$ cat config.mk
export PLATFORM = ihp-sg13g2
export DESIGN_NAME = rf_write_arbiter
export DESIGN_NICKNAME = d
export VERILOG_FILES = /design/src/rtl/rf_write_arbiter_pkg.sv /design/src/rtl/rf_write_arbiter_picker.sv /design/src/rtl/rf_write_arbiter.sv
export SDC_FILE = /design/constraint.sdc
export NUM_CORES = 1
export LEC_CHECK = 0
export ABC_AREA = 1
export BUFFER_PORTS_ARGS = -buffer_cell sg13g2_buf_2
export CAP_MARGIN = 10
export CORE_MARGIN = 22
export CORE_UTILIZATION = 30
export DETAILED_ROUTE_END_ITERATION = 16
export PLACE_DENSITY_LB_ADDON = 0.1
export SLEW_MARGIN = 20
export SYNTH_ARGS = -nofsm -noshare
export SYNTH_HDL_FRONTEND = slang
export SYNTH_SLANG_ARGS = --single-unit
$ cat constraint.sdc
create_clock -name clk -period 1.75 [get_ports clk]
set_clock_uncertainty 0.15 [all_clocks]
set_input_delay 0.35 -clock clk [delete_from_list [all_inputs] [get_ports clk]]
set_output_delay 0.35 -clock clk [all_outputs]
set_load 0.02 [all_outputs]
$ cat src/rtl/rf_write_arbiter_pkg.sv
// rf_write_arbiter_pkg
//   Shared definitions for the register-file write arbiter slice.
//   - Unified RF address space geometry: 6-bit addresses. GPRs sit at 0x00..0x1F,
//     HI/LO sit above them, and CP0 slots follow.
//   - Data bus width (DATA_BUS).
//   - Helper that recognises the hard-wired $zero slot.
package rf_write_arbiter_pkg;

  localparam int DATA_BUS      = 32;
  localparam int RF_ADDR_WIDTH = 6;

  typedef logic [RF_ADDR_WIDTH-1:0] rf_addr_t;
  typedef logic [DATA_BUS-1:0]      rf_data_t;

  localparam rf_addr_t RF_REG_ZERO = 6'h00;
  localparam rf_addr_t RF_REG_HI   = 6'h21;
  localparam rf_addr_t RF_REG_LO   = 6'h22;

  // Writes to $zero are architecturally discarded.
  function automatic logic is_zero_slot(input rf_addr_t addr);
    return addr == RF_REG_ZERO;
  endfunction

endpackage

$ cat src/rtl/rf_write_arbiter_picker.sv
// rf_write_arbiter_picker
//   Combinational round-robin picker. It selects the first valid requester,
//   scanning upward from prio_ptr and wrapping modulo NUM_REQ.
//   Ports:
//     req_valid   in  [NUM_REQ-1:0]  per-requester request
//     prio_ptr    in  [PTR_W-1:0]    index holding highest priority this cycle
//     grant       out [NUM_REQ-1:0]  one-hot winner, zero when nothing is valid
//     grant_idx   out [PTR_W-1:0]    binary index of the winner
//     grant_any   out                at least one requester is valid
module rf_write_arbiter_picker #(
  parameter int NUM_REQ = 4,
  parameter int PTR_W   = 2
) (
  input  logic [NUM_REQ-1:0] req_valid,
  input  logic [PTR_W-1:0]   prio_ptr,
  output logic [NUM_REQ-1:0] grant,
  output logic [PTR_W-1:0]   grant_idx,
  output logic               grant_any
);

  // Distance of idx from base, walking upward around the ring.
  function automatic int ring_dist(input int idx, input int base);
    return (idx - base + NUM_REQ) % NUM_REQ;
  endfunction

  int best_dist;

  // The valid requester closest to prio_ptr (ring distance) wins.
  always_comb begin
    best_dist = NUM_REQ;
    grant_idx = '0;
    grant_any = 1'b0;
    grant     = '0;
    for (int i = 0; i < NUM_REQ; i++) begin
      if (req_valid[i] && (ring_dist(i, int'(prio_ptr)) < best_dist)) begin
        best_dist = ring_dist(i, int'(prio_ptr));
        grant_idx = PTR_W'(i);
        grant_any = 1'b1;
      end
    end
    for (int i = 0; i < NUM_REQ; i++) begin
      grant[i] = grant_any && (grant_idx == PTR_W'(i));
    end
  end

endmodule

$ cat src/rtl/rf_write_arbiter.sv
// rf_write_arbiter
//   Shares the single unified register-file write port among NUM_REQ requesters
//   (ROB commit ports, the CP0 Count/Compare updater and the exception unit).
//   It grants one write per cycle with a zero-latency ready and drives a
//   registered write port.
//   Configuration macro:
//     RF_ARB_FIXED_PRIO_EN  when defined, the lowest index always wins and
//                           prio_ptr does not exist. The default is round-robin.
//   Ports:
//     clk, rst        clock, synchronous active-high reset
//     stall           RF cannot take a write; blocks granting this cycle
//     req_valid       [NUM_REQ]               per-requester write request
//     req_addr        [NUM_REQ*RF_ADDR_WIDTH] flattened unified RF addresses
//     req_data        [NUM_REQ*DATA_BUS]      flattened write data
//     req_ready       [NUM_REQ]               one-hot grant or zero (combinational)
//     rf_write_en     registered write enable
//     rf_write_addr   registered write address
//     rf_write_data   registered write data
//     grant_id        index of the requester whose write is on the port
module rf_write_arbiter
  import rf_write_arbiter_pkg::*;
#(
  parameter int NUM_REQ = 4,
  parameter int PTR_W   = 2
) (
  input  logic                             clk,
  input  logic                             rst,
  input  logic                             stall,
  input  logic [NUM_REQ-1:0]               req_valid,
  input  logic [NUM_REQ*RF_ADDR_WIDTH-1:0] req_addr,
  input  logic [NUM_REQ*DATA_BUS-1:0]      req_data,
  output logic [NUM_REQ-1:0]               req_ready,
  output logic                             rf_write_en,
  output logic [RF_ADDR_WIDTH-1:0]         rf_write_addr,
  output logic [DATA_BUS-1:0]              rf_write_data,
  output logic [PTR_W-1:0]                 grant_id
);

  logic [NUM_REQ-1:0] pick_onehot;
  logic [PTR_W-1:0]   pick_idx;
  logic               pick_any;
  logic               accept_p0;
  rf_addr_t           sel_addr_p0;
  rf_data_t           sel_data_p0;

  logic               wr_vld_p1;
  rf_addr_t           wr_addr_p1;
  rf_data_t           wr_data_p1;
  logic [PTR_W-1:0]   wr_id_p1;

`ifdef RF_ARB_FIXED_PRIO_EN
  // Priority encoder: the lowest index wins, so scan downward and let the
  // last hit stand.
  always_comb begin
    pick_idx    = '0;
    pick_any    = 1'b0;
    pick_onehot = '0;
    for (int i = NUM_REQ - 1; i >= 0; i--) begin
      if (req_valid[i]) begin
        pick_idx = PTR_W'(i);
        pick_any = 1'b1;
      end
    end
    for (int i = 0; i < NUM_REQ; i++) begin
      pick_onehot[i] = pick_any && (pick_idx == PTR_W'(i));
    end
  end
`else
  logic [PTR_W-1:0] prio_ptr;

  rf_write_arbiter_picker #(
    .NUM_REQ (NUM_REQ),
    .PTR_W   (PTR_W)
  ) u_picker (
    .req_valid (req_valid),
    .prio_ptr  (prio_ptr),
    .grant     (pick_onehot),
    .grant_idx (pick_idx),
    .grant_any (pick_any)
  );

  // After a grant, the requester just past the winner gets the highest priority.
  always_ff @(posedge clk) begin
    if (rst) begin
      prio_ptr <= '0;
    end else if (accept_p0) begin
      prio_ptr <= (pick_idx == PTR_W'(NUM_REQ - 1)) ? '0 : pick_idx + 1'b1;
    end
  end
`endif

  // ---- stage p0: grant and operand select ----
  // A grant is only offered while the RF can take it and reset is low, so
  // ready doubles as the accept strobe.
  assign accept_p0 = pick_any && !rst && !stall;
  assign req_ready = accept_p0 ? pick_onehot : '0;

  always_comb begin
    sel_addr_p0 = '0;
    sel_data_p0 = '0;
    for (int i = 0; i < NUM_REQ; i++) begin
      if (pick_onehot[i]) begin
        sel_addr_p0 = req_addr[i*RF_ADDR_WIDTH +: RF_ADDR_WIDTH];
        sel_data_p0 = req_data[i*DATA_BUS +: DATA_BUS];
      end
    end
  end

  // ---- stage p1: registered write port ----
  // A $zero write is still accepted and recorded as the last write, but it
  // never raises the enable.
  always_ff @(posedge clk) begin
    if (rst) begin
      wr_vld_p1  <= 1'b0;
      wr_addr_p1 <= '0;
      wr_data_p1 <= '0;
      wr_id_p1   <= '0;
    end else begin
      wr_vld_p1 <= accept_p0 && !is_zero_slot(sel_addr_p0);
      if (accept_p0) begin
        wr_addr_p1 <= sel_addr_p0;
        wr_data_p1 <= sel_data_p0;
        wr_id_p1   <= pick_idx;
      end
    end
  end

  // Reset during the write cycle drops the write. The requester has already
  // seen its accept, so the write is simply lost.
  assign rf_write_en   = wr_vld_p1 && !rst;
  assign rf_write_addr = wr_addr_p1;
  assign rf_write_data = wr_data_p1;
  assign grant_id      = wr_id_p1;

endmodule

$ cat ihp-sg13g2_excerpts/config.mk
# Some lines of ihp-sg13g2/config.mk
# The design's config.mk overrides what is set with ?=.
export DONT_USE_CELLS += \
sg13g2_lgcp_1 \
sg13g2_sighold \
sg13g2_slgcp_1 \
sg13g2_dfrbp_2
export IO_PLACER_V ?= Metal2
export IO_PLACER_H ?= Metal3
export MIN_ROUTING_LAYER    ?= Metal2
export MAX_ROUTING_LAYER    ?= Metal5
$ cat ihp-sg13g2_excerpts/tech.lef
# Some lines of ihp-sg13g2/lef/sg13g2_tech.lef
LAYER Metal2
  TYPE ROUTING ;
  DIRECTION VERTICAL ;
  PITCH 0.48 ;
  WIDTH 0.20 ;
END Metal2
LAYER Metal3
  TYPE ROUTING ;
  DIRECTION HORIZONTAL ;
  PITCH 0.42 ;
  WIDTH 0.20 ;
END Metal3
LAYER Metal4
  TYPE ROUTING ;
  DIRECTION VERTICAL ;
  PITCH 0.48 ;
  WIDTH 0.20 ;
END Metal4
LAYER Metal5
  TYPE ROUTING ;
  DIRECTION HORIZONTAL ;
  PITCH 0.42 ;
  WIDTH 0.20 ;
END Metal5
# Some lines of ihp-sg13g2/lef/sg13g2_stdcell.lef
SITE CoreSite
  CLASS CORE ;
  SIZE 0.48 BY 3.78 ;
END CoreSite
$ cat ihp-sg13g2_excerpts/setRC.tcl
# Some lines of ihp-sg13g2/setRC.tcl
# kohm/um and pF/um, for estimates until the routed wires are extracted.
set_layer_rc -layer Metal2 -resistance 2.53519E-03 -capacitance 1.69121E-04
set_layer_rc -layer Metal3 -resistance 1.54329E-03 -capacitance 1.82832E-04
set_layer_rc -layer Metal4 -resistance 6.31424E-04 -capacitance 1.66454E-04
set_layer_rc -layer Metal5 -resistance 6.84051E-04 -capacitance 8.57431E-05
set_wire_rc -signal -resistance 2.07259E-03 -capacitance 1.73072E-04
set_wire_rc -clock -resistance 2.48603E-03 -capacitance 1.44812E-04
$ cat ihp-sg13g2_excerpts/cells.lib
/* Parts of the Liberty data used for synthesis and timing (excerpt, values as in the source).
   Cells: for some kinds of gate, the type with the most total area after synthesis of run 1. Some
   cells of the worst setup path after layout of run 1 are included. Delay tables are given for some
   arcs of that path. Everything else is left out. */
/* ihp-sg13g2/lib/sg13g2_stdcell_typ_1p20V_25C.lib */
library (sg13g2_stdcell_typ_1p20V_25C) {
  delay_model : table_lookup;
  capacitive_load_unit (1,pf);
  leakage_power_unit : "1pW";
  time_unit : "1ns";
  voltage_unit : "1V";
  nom_temperature : 25;
  nom_voltage : 1.2;
  operating_conditions (sg13g2_stdcell_typ_1p20V_25C) {
    process : 1;
    temperature : 25;
    voltage : 1.2;
  }
  lu_table_template (TIMING_DELAY_7x7ds1) {
    variable_1 : input_net_transition;
    variable_2 : total_output_net_capacitance;
  }
  cell (sg13g2_a21oi_1) {
    area : 9.072;
    cell_leakage_power : 114.477;
    pin (Y) {
      direction : "output";
      function : "!((A1*A2)+B1)";
      max_capacitance : 0.3;
    }
    pin (A1) {
      direction : "input";
      capacitance : 0.00301392;
      rise_capacitance : 0.00298592;
      fall_capacitance : 0.00304192;
    }
    pin (A2) {
      direction : "input";
      capacitance : 0.00304949;
      rise_capacitance : 0.00309582;
      fall_capacitance : 0.00300316;
    }
    pin (B1) {
      direction : "input";
      capacitance : 0.00287829;
      rise_capacitance : 0.0029488;
      fall_capacitance : 0.00280779;
    }
  }
  cell (sg13g2_buf_2) {
    area : 9.072;
    pin (X) {
      direction : "output";
      function : "A";
      max_capacitance : 0.6;
      timing () {
        related_pin : "A";
        timing_sense : positive_unate;
        timing_type : combinational;
        cell_rise (TIMING_DELAY_7x7ds1) {
          index_1 ("0.0186, 0.0966, 0.174, 0.3294, 0.6408, 1.263, 2.5074");
          index_2 ("0.001, 0.0468, 0.078, 0.1296, 0.216, 0.36, 0.6");
          values ( \
            "0.0560683, 0.126202, 0.169967, 0.241918, 0.362315, 0.562233, 0.895548", \
            "0.0935084, 0.164723, 0.20844, 0.280341, 0.400506, 0.601202, 0.934418", \
            "0.117733, 0.190429, 0.234213, 0.306203, 0.42641, 0.626761, 0.960431", \
            "0.152792, 0.229717, 0.272788, 0.344359, 0.46425, 0.664215, 0.997503", \
            "0.200937, 0.287749, 0.330368, 0.401223, 0.520785, 0.719891, 1.05289", \
            "0.26609, 0.368462, 0.411913, 0.48229, 0.601108, 0.800279, 1.13212", \
            "0.354724, 0.48041, 0.528316, 0.600564, 0.719995, 0.917843, 1.24889" \
          );
        }
      }
    }
    pin (A) {
      direction : "input";
      capacitance : 0.00261926;
      rise_capacitance : 0.002663;
      fall_capacitance : 0.00257552;
    }
  }
  cell (sg13g2_dfrbpq_1) {
    area : 48.9888;
    cell_leakage_power : 510.516;
    pin (Q) {
      direction : "output";
      function : "IQ";
      max_capacitance : 0.3;
    }
    pin (CLK) {
      direction : "input";
      capacitance : 0.00276968;
      rise_capacitance : 0.00296935;
      fall_capacitance : 0.00253673;
    }
    pin (D) {
      direction : "input";
      capacitance : 0.00141962;
      rise_capacitance : 0.00140953;
      fall_capacitance : 0.00142972;
    }
    pin (RESET_B) {
      direction : "input";
      capacitance : 0.00508666;
      rise_capacitance : 0.00509659;
      fall_capacitance : 0.00507838;
    }
    ff (IQ,IQN) {
      clear : "RESET_B'";
      clocked_on : "CLK";
      next_state : "D";
    }
  }
  cell (sg13g2_nand2_2) {
    area : 10.8864;
    pin (Y) {
      direction : "output";
      function : "!(A*B)";
      max_capacitance : 0.6;
      timing () {
        related_pin : "A";
        timing_sense : negative_unate;
        timing_type : combinational;
        cell_fall (TIMING_DELAY_7x7ds1) {
          index_1 ("0.0186, 0.0966, 0.174, 0.3294, 0.6408, 1.263, 2.5074");
          index_2 ("0.001, 0.0468, 0.078, 0.1296, 0.216, 0.36, 0.6");
          values ( \
            "0.027759, 0.128487, 0.194985, 0.3049, 0.488909, 0.795165, 1.30555", \
            "0.0486642, 0.169885, 0.237191, 0.347275, 0.531201, 0.837848, 1.34838", \
            "0.0604594, 0.205843, 0.277278, 0.388975, 0.572965, 0.879277, 1.39052", \
            "0.0763355, 0.262417, 0.345925, 0.467489, 0.655471, 0.962134, 1.4726", \
            "0.099341, 0.346731, 0.452737, 0.598365, 0.809961, 1.12933, 1.64114", \
            "0.131764, 0.467953, 0.607116, 0.796369, 1.05556, 1.42464, 1.97195", \
            "0.178595, 0.631576, 0.82412, 1.07624, 1.41814, 1.88283, 2.53313" \
          );
        }
      }
    }
    pin (A) {
      direction : "input";
      capacitance : 0.00559162;
      rise_capacitance : 0.00568422;
      fall_capacitance : 0.00549903;
    }
    pin (B) {
      direction : "input";
      capacitance : 0.00571313;
      rise_capacitance : 0.00595231;
      fall_capacitance : 0.00547395;
    }
  }
  cell (sg13g2_nor2_2) {
    area : 10.8864;
    pin (Y) {
      direction : "output";
      function : "!(A+B)";
      max_capacitance : 0.3;
      timing () {
        related_pin : "A";
        timing_sense : negative_unate;
        timing_type : combinational;
        cell_fall (TIMING_DELAY_7x7ds1) {
          index_1 ("0.0186, 0.0966, 0.174, 0.3294, 0.6408, 1.263, 2.5074");
          index_2 ("0.001, 0.0234, 0.039, 0.0648, 0.108, 0.18, 0.3");
          values ( \
            "0.0236448, 0.0508169, 0.0683908, 0.097183, 0.145152, 0.224997, 0.357875", \
            "0.0488899, 0.091966, 0.11369, 0.145627, 0.195128, 0.275196, 0.407952", \
            "0.0630889, 0.119788, 0.147083, 0.184969, 0.24015, 0.323685, 0.457255", \
            "0.0821447, 0.160538, 0.196736, 0.246165, 0.313683, 0.409898, 0.552432", \
            "0.107761, 0.21851, 0.269656, 0.336558, 0.427792, 0.549322, 0.718819", \
            "0.140389, 0.295625, 0.369342, 0.466302, 0.592059, 0.759088, 0.979223", \
            "0.180284, 0.392225, 0.497334, 0.637543, 0.821696, 1.05597, 1.36156" \
          );
        }
      }
    }
    pin (A) {
      direction : "input";
      capacitance : 0.00580332;
      rise_capacitance : 0.0057576;
      fall_capacitance : 0.00584904;
    }
    pin (B) {
      direction : "input";
      capacitance : 0.00560432;
      rise_capacitance : 0.00575112;
      fall_capacitance : 0.00545751;
    }
  }
  cell (sg13g2_o21ai_1) {
    area : 9.072;
    cell_leakage_power : 126.64;
    pin (Y) {
      direction : "output";
      function : "!((A1+A2)*B1)";
      max_capacitance : 0.3;
    }
    pin (A1) {
      direction : "input";
      capacitance : 0.00337155;
      rise_capacitance : 0.00346418;
      fall_capacitance : 0.00327892;
    }
    pin (A2) {
      direction : "input";
      capacitance : 0.0033406;
      rise_capacitance : 0.00352754;
      fall_capacitance : 0.00315366;
    }
    pin (B1) {
      direction : "input";
      capacitance : 0.00320963;
      rise_capacitance : 0.00329962;
      fall_capacitance : 0.00311964;
    }
  }
}
# Word level (Yosys, flattened, before mapping)

Index checks and enable logic that the tools add are counted.

Multiply operators: 0
Shift-type cells: 0
Mux-type cells: 20
Equality and inequality tests: 3
Bitwise logic cells: 4
Divide/modulo/power cells: 0
$add $sub $neg: 9
Magnitude comparators: 4
Reductions and logical operators: 21

Operator list:

| cell                  | count |
|---|---|
| $mux 32               | 7 |
| $add 32x4->32 const B | 3 |
| $lt 3x32->1           | 3 |
| $mux 6                | 4 |
| $logic_and 1x1->1     | 12 |
| $reduce_or 2->1       | 4 |
| $logic_not 6->1       | 1 |
| $mux 2                | 3 |
| $sub 1x2->3 const A   | 2 |
| $sub 2x2->3 const A   | 2 |
| $add 3x4->5 const B   | 1 |
| $mux 1                | 5 |
| $and 1x1->1           | 4 |
| $eq 2x2->1 const B    | 2 |
| $lt 3x4->1 const B    | 1 |
| $mux 4                | 1 |
| $logic_not 1->1       | 3 |
| $add 2x1->2 const B   | 1 |
| $eq 2x1->1 const B    | 1 |
| $logic_not 2->1       | 1 |

Memory bits (writable): 0
Output and inout bits: 45
Memories kept: 0
Bits of input ports: 159
Bits in latches: 0
Memory bits (read-only): 0
Register bits: 43

# Depth between registers and ports, before layout

Gate-level depths: netlist of run 1.

Depth in word-level cells: 25
Gate-level depth with buffers: 18
Gate-level depth less buffers: 17

# Cells and area by module

A second synthesis of run 1 with hierarchy kept.

Cells, all modules: 459
Area total of the unflattened synthesis: 5598.0 um2

Modules (own cells, without submodules):

| module                  | cells an instance | area an instance (um2) | times used |
|---|---|---|---|
| rf_write_arbiter        | 426               | 5311.4                 | 1 |
| rf_write_arbiter_picker | 33                | 286.7                  | 1 |

# Worst setup path before layout of run 1

No wires, ideal clock.

Kind: in2out
From: input port req_valid[1]
To: output port req_ready[0]
Path slack: 65 ps
Stages on the path: 12
Buffers on the path: 1
Arrival time: 1185 ps
Cells stage by stage: inv_1 > nand2_1 > nand2_1 > nand2_2 > inv_4 > nor2_1 > nor2_2 > a21oi_2 > nor2_2 > inv_2 > buf_2 > nor2_1

Word-level cells in the longest chain between the ends: 11
Elaborated cells between the ends (all ways): 18
Those cells by class: order compare: 2; mux: 9; reduce/logical: 7

RTL lines:

| item                                                        | RTL line                                              | text |
|---|---|---|
| start, declared                                             | rf_write_arbiter.sv:29                                | `input logic [NUM_REQ-1:0] req_valid,` |
| $logic_and 1x1->1 *                                         | rf_write_arbiter_picker.sv:35                         | `if (req_valid[i] && (ring_dist(i, int'(prio_ptr)) < best_dist)) begin` |
| $mux 32                                                     | rf_write_arbiter_picker.sv:35                         |  |
| $lt 3x32->1                                                 | rf_write_arbiter_picker.sv:35                         |  |
| $logic_and 1x1->1                                           | rf_write_arbiter_picker.sv:35                         |  |
| $mux 32                                                     | rf_write_arbiter_picker.sv:35                         |  |
| $lt 3x32->1                                                 | rf_write_arbiter_picker.sv:35                         |  |
| $logic_and 1x1->1                                           | rf_write_arbiter_picker.sv:35                         |  |
| $mux 2 / $mux 1 (equally long branches)                     | rf_write_arbiter_picker.sv:35                         |  |
| $logic_not 2->1 / $logic_and 1x1->1 (equally long branches) | rf_write_arbiter_picker.sv:42, rf_write_arbiter.sv:95 |  |
| $logic_and 1x1->1 (on tied branches)                        | rf_write_arbiter_picker.sv:42, rf_write_arbiter.sv:95 |  |
| $mux 4 *                                                    | rf_write_arbiter.sv:96                                | `assign req_ready = accept_p0 ? pick_onehot : '0;` |
| end, declared                                               | rf_write_arbiter.sv:32                                | `output logic [NUM_REQ-1:0] req_ready,` |

Mark *: on every way between the ends. The rest lies on a longest branch, timed or not.

# Worst setup path after layout of run 1

From: register prio_ptr[1]
To: output port req_ready[3]

Word-level cells in the longest chain between the ends: 19
Elaborated cells between the ends (all ways): 39
Those cells by class: add/sub: 8; order compare: 4; eq/ne: 1; mux: 11; bitwise: 4; reduce/logical: 11

RTL lines:

| item                                                   | RTL line                                              | text |
|---|---|---|
| start, declared                                        | rf_write_arbiter.sv:69                                | `logic [PTR_W-1:0] prio_ptr;` |
| start signal, assigned                                 | rf_write_arbiter.sv:87                                | `prio_ptr <= (pick_idx == PTR_W'(NUM_REQ - 1)) ? '0 : pick_idx + 1'b1;` |
| $sub 1x2->3                                            | rf_write_arbiter_picker.sv:23                         | `return (idx - base + NUM_REQ) % NUM_REQ;` |
| $add 3x4->5                                            | rf_write_arbiter_picker.sv:23                         |  |
| $reduce_or 2->1 (no line)                              | -                                                     |  |
| $and 1x1->1 (no line)                                  | -                                                     |  |
| $lt 3x4->1                                             | rf_write_arbiter_picker.sv:35                         |  |
| $logic_and 1x1->1                                      | rf_write_arbiter_picker.sv:35                         |  |
| $mux 32                                                | rf_write_arbiter_picker.sv:35                         |  |
| $lt 3x32->1                                            | rf_write_arbiter_picker.sv:35                         |  |
| [3 not listed]                                         | -                                                     |  |
| $logic_and 1x1->1                                      | rf_write_arbiter_picker.sv:35                         |  |
| $mux 32                                                | rf_write_arbiter_picker.sv:35                         |  |
| $lt 3x32->1                                            | rf_write_arbiter_picker.sv:35                         |  |
| $logic_and 1x1->1                                      | rf_write_arbiter_picker.sv:35                         |  |
| $mux 2 / $mux 1 (equally long branches)                | rf_write_arbiter_picker.sv:35                         |  |
| $eq 2x2->1 / $logic_and 1x1->1 (equally long branches) | rf_write_arbiter_picker.sv:42, rf_write_arbiter.sv:95 |  |
| $logic_and 1x1->1 (on tied branches)                   | rf_write_arbiter_picker.sv:42, rf_write_arbiter.sv:95 |  |
| $mux 4 *                                               | rf_write_arbiter.sv:96                                |  |

Marked as above.

# The excerpt's cells in the synthesized netlist of run 1

Cells by type:

| library cell     | count | area (um2) |
|---|---|---|
| dfrbpq_1         | 43    | 2106.5 |
| a21oi_1          | 76    | 689.5 |
| o21ai_1          | 38    | 344.7 |
| nor2_2           | 9     | 98.0 |
| nand2_2          | 8     | 87.1 |
| buf_2            | 7     | 63.5 |
| other types (16) | 162   | 1629.2 |
| total            | 343   | 5018.5 |

# Worst setup path after layout of run 1, arc by arc

With extracted wires. A load is pins plus wire; the timer also models wire resistance, so a delay can differ from the table's value at that load.

Kind: reg2out
Clock arrival at the launching flip-flop: 0.2238 ns

Arcs:

| library cell | timing arc | edges        | input wire delay (ns) | input transition (ns) | load (pF) | arc delay (ns) | arrival at the output (ns) |
|---|---|---|---|---|---|---|---|
| dfrbpq_2     | CLK -> Q   | rise -> rise | 0.0000                | 0.0449                | 0.0191    | 0.2084         | 0.4321 |
| inv_4        | A -> Y     | rise -> fall | 0.0004                | 0.0512                | 0.0123    | 0.0311         | 0.4636 |
| nand2_2      | A -> Y     | fall -> rise | 0.0001                | 0.0205                | 0.0126    | 0.0378         | 0.5016 |
| inv_1        | A -> Y     | rise -> fall | 0.0001                | 0.0417                | 0.0094    | 0.0483         | 0.5499 |
| a21oi_1      | A1 -> Y    | fall -> rise | 0.0000                | 0.0383                | 0.0098    | 0.1057         | 0.6557 |
| o21ai_1      | B1 -> Y    | rise -> fall | 0.0000                | 0.1061                | 0.0089    | 0.0935         | 0.7492 |
| nor2_2       | A -> Y     | fall -> rise | 0.0001                | 0.0742                | 0.0072    | 0.0758         | 0.8252 |
| nor2_2       | A -> Y     | rise -> fall | 0.0001                | 0.0508                | 0.0142    | 0.0539         | 0.8791 |
| nand2_2      | A -> Y     | fall -> rise | 0.0002                | 0.0376                | 0.0072    | 0.0348         | 0.9140 |
| nand2_2      | A -> Y     | rise -> fall | 0.0000                | 0.0398                | 0.0279    | 0.0958         | 1.0099 |
| buf_8        | A -> X     | fall -> fall | 0.0002                | 0.0943                | 0.0192    | 0.1056         | 1.1156 |
| nor2_1       | B -> Y     | fall -> rise | 0.0002                | 0.0251                | 0.0043    | 0.0570         | 1.1728 |
| buf_2        | A -> X     | rise -> rise | 0.0000                | 0.0554                | 0.0260    | 0.1121         | 1.2850 |

Arrival time: 1.2854 ns
Required time: 1.2500 ns
Path slack: -0.0354 ns

==> impl_metrics.toml, run 1 <==
[cells_and_area]
nets = 798
syn_to_final_growth_pct = 55.2
finalNonFillerCells = 642
diodes = 0
postLayoutCoreUtil = 0.469
drive_gt1_frac = 0.433

[status]
violations = "setup timing"
outcome = "finished with violations"

[route]
drc = 0
vias_per_cell = 5.28
via_count = 3392
drtIter0Drc = 170
wl_per_cell_um = 28.5
dr.pass1.iters = 6
routed_wl_um = 18300
ant_nets = 0

[worst_hold_path]
hp-start = "rst"
hold_path_class = "primary input to flip-flop"
min_path_cells = 2
min_to = "prio_ptr[0]"

[flow_run]
max-cap-violations = 0

[timing]
final_hold_viol_count = 0
fmax_ghz = 0.560
finalWorstSetupSlack_ns = -0.0354
max-slew-margin-rel = 0.925
finalCritPeriodShare = 1.02
setup_viol = 4
fanout_violations = 0
maxSlewViolCount = 0
period_minus_slack_ns = 1.79
worstMarginPinSlew_ns = 0.188
rsz0062_at_grt = "yes"

[setup_path]
critPathKind = "flip-flop to output pin"
r2r_start = "prio_ptr[1]"
required_ns = 1.25
arrival_ns = 1.29
critPathLaunchType = "flip-flop"
reg2regPathDepth = 16
crit_path_max_fanout = 4
worstSetupEndpointType = "output pin"
ff2ff_setup_slack_ns = 0.08
r2r_end = "rf_write_data[3]"

[floorplan]
die_height_um = 173
row_count = 34
start_util = 0.302
pin_count = 204
die-area_mm2 = 0.0300
core_area_mm2 = 0.0166
die_w_um = 173
tap_cells = 0

[cts]
htreeDepth = 3
cts_made_buffers = 9
insertion_delay_ns = 0.22
cts_buffer_depth = 2
path_clk_slew_ns = 0.04
cts_tree = "built"
clock_sinks = 43
cts_root_buffer = "buf_4"

[global_routing]
antenna_found_initial = 0
grtUsageTotal = 0.0804
grt_overflow = 0
grt_pass1_wl_um = 26600
grt_pass1_vias = 3620
grt_max_degree = 9

[power_and_ir_drop]
cellPowerDensity_mw_per_mm2 = 322
p_leak_nw = 581
peakVddDrop_v = 0.00501
total_power_mw = 2.50

[yosys]
yosys-top-cells-area = "dfrbpq_1, a21oi_1, a221oi_1, o21ai_1, nor2b_1"
synthCells = 343
yosysMostFrequentCell = "a21oi_1"
synth.yosys.warnings = 1
synth_area_mm2 = 0.00502
synth_cell_type_count = 22
yosys.area.top_type = "dfrbpq_1"
ys_seq_area_frac = 0.420
synth_top_area_share = 0.420
ys.flop_type = "dfrbpq_1"
synth.top_cells.by_count = "a21oi_1, dfrbpq_1, o21ai_1"
avgSynthCellArea_um2 = 14.6
ys_ff_latch = 43

[placement]
port_buffers = 203
gp_congestion = 0.598
dp.cells = 619
hpwl_um = 15500
worst max-delay path by stage:
stage	from	endpoint	slack [ns]
3_3_place_gp	req_valid[1]	req_ready[0]	-0.02
2_1_floorplan	req_valid[1]	req_ready[0]	0.07
3_5_place_dp	req_valid[1]	req_ready[0]	-0.04
4_1_cts	prio_ptr[1]	req_ready[3]	-0.04
6_report	prio_ptr[1]	req_ready[3]	-0.04
5_1_grt	prio_ptr[1]	req_ready[3]	-0.14
through the flow:
| step | hold slack, ns | setup TNS (ns) | setup slack, ns | cell area [µm²] |
|---|---|---|---|---|
| 5_1_grt | 0.103 | -0.808 | -0.140 | 7790 |
| 2_1_floorplan | 0.168 | 0 | 0.0655 | 5320 |
| 3_5_place_dp | 0.152 | -0.114 | -0.0443 | 7390 |
| 3_3_place_gp | 0.150 | -0.0182 | -0.0182 | 7390 |
| 6_report | 0.121 | -0.0735 | -0.0354 | 7790 |
| 4_1_cts | 0.112 | -0.0881 | -0.0445 | 7650 |
sequential cells by signal, summed over array words and instances (netlist names):
signal / cells
rf_write_addr: 6
grant_id: 2
rf_write_data: 32
prio_ptr: 2
wr_vld_p1: 1
cells by family (layout without fill, tap and decap cells):
kind of cell	count (synthesis)	count (layout)	share of synthesized area
AO/OA/AOI/OAI	154	154	0.320
AND/OR/NAND/NOR	101	101	0.177
buffers and inverters	44	301	0.0821
flip-flops	43	43	0.420
other	1	43	0.00145
placed cells by master (no fill, tap or decap), types with 16 or more instances in the layout:
cell type,count
a21oi_1,75
a221oi_1,33
buf_1,36
buf_2,217
buf_4,18
dfrbpq_1,41
inv_1,16
nand2_1,25
nor2b_1,35
o21ai_1,38
tiehi,43
cell type report:
cell class | count | area (µm²)
clock buffer | 9 | 131
clock inverter | 5 | 27.2
fill | 1100 | 8810
inverter | 16 | 122
multi-input combinational | 255 | 2510
sequential | 43 | 2110
tie | 43 | 312
timing repair buffer | 271 | 2570
power breakdown:
part,switching [mW],internal [mW]
sequential,0.0244,1.41
combinational,0.331,0.302
clock,0.235,0.198
worst max-delay path, cell delays in order, from the launching register on:
cell      delay, ns
dfrbpq_2       0.21
inv_4          0.03
nand2_2        0.04
inv_1          0.05
a21oi_1        0.11
o21ai_1        0.09
nor2_2         0.08
nor2_2         0.05
nand2_2        0.03
nand2_2        0.10
buf_8          0.11
nor2_1         0.06
buf_2          0.11
timing repair:
item                       in CTS  in global routing
hold buffers                    0                  0
setup buffers                   8                  2
resized for setup               9                 27
pin swaps                       4                 10
cloned                          0                  0
setup endpoints to repair       4                 38
metal layers:
metal   vias up  share of wire  wire (µm)  GRT usage
Metal3       64           0.41       7580      0.120
Metal2     1504           0.57      10400      0.213
Metal1     1824              -          -          -
Metal4        0          0.020        360          0
Metal5        -              0          0          0
(Power assumes the default switching activity.)
==> run 2: changes to the inputs <==
- BUFFER_PORTS_ARGS: -buffer_cell sg13g2_buf_2 -> -buffer_cell sg13g2_buf_1
- CELL_PAD_IN_SITES_DETAIL_PLACEMENT: not set -> 1
- CELL_PAD_IN_SITES_GLOBAL_PLACEMENT: not set -> 2
- CORE_UTILIZATION: 30 -> 25
- REMOVE_ABC_BUFFERS: not set -> 1
==> impl_metrics.toml, run 2 (synthesis results as in run 1) <==
[worst_hold_path]
hold_path_class = "flip-flop to flip-flop"
hp-start = "rf_write_addr[4]"
min_path_cells = 2
min_to = "rf_write_addr[4]"

[timing]
rsz0062_at_grt = "yes"
fanout_violations = 0
finalCritPeriodShare = 0.983
worstMarginPinSlew_ns = 0.204
timing.hold.ws_ns = 0.155
setup_viol = 0
finalWorstSetupSlack_ns = 0.0305
maxSlewViolCount = 0
fmax_ghz = 0.582
period_minus_slack_ns = 1.72
max-slew-margin-rel = 0.918
final_hold_viol_count = 0

[cells_and_area]
nets = 803
postLayoutCoreUtil = 0.398
layout_commonest_cell = "buf_1"
syn_to_final_growth_pct = 57.2
drive_gt1_frac = 0.150
final_cell_mix = "buf_1, a21oi_1, tiehi"
largest_reg_flops = 32
fill_cells = 1531
diodes = 0

[setup_path]
crit_path_max_fanout = 3
critPathKind = "flip-flop to output pin"
r2r_start = "prio_ptr[1]"
ff2ff_setup_slack_ns = 0.10
required_ns = 1.25
r2r_end = "rf_write_data[25]"
arrival_ns = 1.22
worstSetupEndpointType = "output pin"
reg2regPathDepth = 14
critPathLaunchType = "flip-flop"

[cts]
htreeDepth = 3
insertion_delay_ns = 0.17
cts_buffer_depth = 2
cts_root_buffer = "buf_8"
cts_tree = "built"
path_clk_slew_ns = 0.03
clock_sinks = 43
cts_made_buffers = 9

[placement]
hpwl_um = 17100
dp_slack_ns = -0.0775
port_buffers = 203
gp_congestion = 0.592

[floorplan]
pin_count = 204
die_w_um = 186
tap_cells = 0
core_area_mm2 = 0.0198
die-area_mm2 = 0.0345
die_height_um = 186
row_count = 37
start_util = 0.253

[route]
drtIter0Drc = 101
wl_per_cell_um = 30.4
ant_nets = 0
routed_wl_um = 19700
metal2_length_um = 10400
via_count = 3294
dr.pass1.iters = 4
vias_per_cell = 5.09
wl_metal4_um = 133
drc = 0
metal3WireLength_um = 9100

[global_routing]
metal3_usage = 0.127
grtUsagemetal2 = 0.185
grt_max_degree = 9
grt_pass1_vias = 3848
grt_pass1_wl_um = 28600
grt.busiest_layer = "Metal2"
grtUsageTotal = 0.0764
grt_overflow = 0
grtUsagemetal4 = 0
antenna_found_initial = 0

[flow_run]
max-cap-violations = 0

[power_and_ir_drop]
p_leak_nw = 725
peakVddDrop_v = 0.00363
cellPowerDensity_mw_per_mm2 = 349

[status]
outcome = "finished, final reports clean"
-- run 2: how the worst max path moves through the flow --
stage	cells past startpoint	from	end	slack [ns]
6_report	14	prio_ptr[1]	req_ready[0]	0.03
5_1_grt	12	prio_ptr[1]	req_ready[0]	-0.09
4_1_cts	13	prio_ptr[0]	req_ready[0]	-0.02
3_5_place_dp	10	req_valid[0]	rf_write_data[28]	-0.08
3_3_place_gp	16	req_valid[0]	wr_vld_p1	-0.03
2_1_floorplan	5	rst	req_ready[0]	-1.32
-- run 2: cell type report --
class / count / area [µm²] / share of cell area
clock buffer: 9 / 212 / 0.0269
timing repair buffer: 276 / 2570 / 0.325
clock inverter: 5 / 27.2 / 0.00345
multi-input combinational: 255 / 2540 / 0.322
sequential: 43 / 2110 / 0.267
tie: 43 / 312 / 0.0395
inverter: 16 / 120 / 0.0152
-- run 2: power by group --
group          switching, mW  internal (mW)
clock network          0.261          0.386
logic                  0.350          0.308
registers             0.0257           1.42
total                  0.637           2.11
-- run 2: worst max-delay path: stages (launching register included) --
cell and delay (ns):
dfrbpq_2 0.19, inv_4 0.03, nand2_2 0.08, nand2_2 0.04
nand2_2 0.04, nand2_2 0.04, nand2_2 0.08, inv_4 0.03
nor2_1 0.04, nor2_2 0.08, a21oi_2 0.08, nor2_2 0.09
inv_2 0.06, nor2_2 0.06, buf_8 0.09
-- run 2: what timing repair did --
| item | 4_1_cts | 5_1_grt |
|---|---|---|
| gates resized for setup | 8 | 30 |
| pin swaps | 1 | 36 |
| hold buffers | 0 | 0 |
| setup endpoints to repair | 4 | 39 |
| setup buffers | 5 | 9 |
| endpoints found under the hold margin | 0 | 0 |
-- run 2: routing by layer --
metal	vias up	part of all wire
Metal4	0	0.0068
Metal1	1838	-
Metal5	-	0
Metal3	18	0.46
Metal2	1438	0.53
-- run 2: per-stage QoR --
stage                     instances  TNS [ns]  cell area (µm²)  total power [mW]
after detailed placement        620     -1.37             7290              2.07
after global placement          619   -0.0879             7290              2.06
after floorplan                 357    -43.02             5020              1.73
after global routing            647    -0.624             7890              2.89
final                           647         0             7890              2.75
after CTS                       639   -0.0192             7610              2.75
==> run 3: changes to the inputs <==
- CELL_PAD_IN_SITES_DETAIL_PLACEMENT: 1 -> not set
- CELL_PAD_IN_SITES_GLOBAL_PLACEMENT: 2 -> not set
- CORE_UTILIZATION: 25 -> 30
==> impl_metrics.toml, run 3 (synthesis results as in run 1) <==
[route]
ant_nets = 0
drc = 0
dr.pass1.iters = 4
routed_wl_um = 17700
drtIter0Drc = 123
vias_per_cell = 5.14
via_count = 3263
wl_per_cell_um = 27.9

[timing]
finalCritPeriodShare = 1.04
setup_tns_ns = -0.277
setup_viol = 12
fmax_ghz = 0.551
max-slew-margin-rel = 0.890
maxSlewViolCount = 0
worstMarginPinSlew_ns = 0.276
period_minus_slack_ns = 1.82
timing.hold.ws_ns = 0.153
fanout_violations = 0
rsz0062_at_grt = "yes"
final_hold_viol_count = 0
finalWorstSetupSlack_ns = -0.0652

[cts]
path_clk_slew_ns = 0.05
insertion_delay_ns = 0.23
cts_root_buffer = "buf_4"
cts_buffer_depth = 2
cts_tree = "built"
htreeDepth = 3
clock_sinks = 43
cts_made_buffers = 9
holdBufCountCts = 0

[floorplan]
die_w_um = 173
row_count = 34
core_area_mm2 = 0.0166
die_height_um = 173
start_util = 0.302
tap_cells = 0
pin_count = 204
die-area_mm2 = 0.0300

[global_routing]
grt_pass1_vias = 3701
grt_pass1_wl_um = 25900
grtUsageTotal = 0.0781
grt_overflow = 0
antenna_found_initial = 0
grt_max_degree = 9

[setup_path]
path_buf_inv = 2
critPathLaunchType = "flip-flop"
slowest_stage = "a221oi_1"
worstSetupEndpointType = "output pin"
arrival_ns = 1.32
worstPathCellList = "inv_4, nand2_2, a221oi_1, a21oi_2, nand2_2, nand2_2, nand2_2, nor2_2, buf_8"
critPathKind = "flip-flop to output pin"
critPathTopFamily = "compound AO/OA/AOI/OAI gates"
cp_slowest_stage_delay_ns = 0.28
required_ns = 1.25
crit_path_max_fanout = 4
cpMostUsedCell = "nand2_2"

[status]
violations = "setup timing"
outcome = "finished with violations"

[cells_and_area]
diodes = 0
design_area_mm2 = 0.00749
layout_commonest_cell = "buf_1"
final_cell_mix = "buf_1, a21oi_1, tiehi"
largest_reg_flops = 32
finalNonFillerCells = 635
syn_to_final_growth_pct = 49.2
drive_gt1_frac = 0.129
nets = 791

[placement]
placed_cell_area_mm2 = 0.00705
hpwl_um = 14800
port_buffers = 203
dp_slack_ns = -0.0499
dp.cells = 613
gp_congestion = 0.608

[worst_hold_path]
hold_path_class = "flip-flop to flip-flop"

[power_and_ir_drop]
p_leak_nw = 600
cellPowerDensity_mw_per_mm2 = 331
peakVddDrop_v = 0.00524

[flow_run]
max-cap-violations = 0
[run 3: cell count changes in the layout (fill, tap and decap cells not counted), moves of 2 or more]
cell / previous run / this run
nor2b_1: 35 / 33
buf_4: 11 / 14
buf_2: 14 / 11
nand2_2: 15 / 13
buf_8: 23 / 12
nand2_1: 19 / 21
buf_16: 6 / 2
nor2b_2: 1 / 3
buf_1: 231 / 234
[run 3: layer usage]
| metal | up-vias | track usage | routed length [µm] |
|---|---|---|---|
| Metal5 | - | 0 | 0 |
| Metal4 | 0 | 0 | 165 |
| Metal3 | 30 | 0.136 | 8580 |
| Metal2 | 1423 | 0.181 | 9000 |
| Metal1 | 1810 | - | - |
[run 3: worst paths after layout]
kind                                        from                 to  slack, ns  cells past startpoint
worst min register to register  rf_write_addr[4]   rf_write_addr[4]       0.15                      2
worst min-delay path            rf_write_addr[4]   rf_write_addr[4]       0.15                      2
worst max register to register       prio_ptr[1]  rf_write_data[24]      -0.02                     12
worst max-delay path                 prio_ptr[1]       req_ready[2]      -0.07                      9
[run 3: layout make-up]
type                            instances  area, µm²
Clock buffer                            9        131
Clock inverter                          5       27.2
Fill cell                            1072       9100
Inverter                               16        118
Multi-Input combinational cell        255       2550
Sequential cell                        43       2110
Tie cell                               43        312
Timing Repair Buffer                  264       2240
[run 3: worst register-to-register path, stage delays in order, from the launching register on]
cell	delay, ns
dfrbpq_2	0.20
inv_4	0.03
nand2_2	0.06
a221oi_1	0.28
a21oi_2	0.15
nand2_2	0.06
nand2_2	0.09
nand2_2	0.06
buf_1	0.11
inv_4	0.08
buf_2	0.11
a221oi_1	0.16
a21oi_1	0.09
[run 3: what timing repair did]
item / CTS / global route
pin swaps: 0 / 24
setup buffers: 3 / 5
hold endpoints to repair: 0 / 0
endpoints found under the setup margin: 4 / 39
resized for setup: 7 / 32
[run 3: where the power goes]
group / switching (mW) / internal [mW]
logic: 0.334 / 0.265
registers: 0.0237 / 1.41
clock network: 0.241 / 0.198
[run 3: metrics by stage]
| stage | power [mW] | utilization |
|---|---|---|
| detailed placement | 2.01 | 0.425 |
| CTS | 2.46 | 0.436 |
| floorplan | 1.73 | - |
| global route | 2.60 | 0.451 |
| global placement | 2.00 | 0.425 |
| finish | 2.48 | 0.451 |
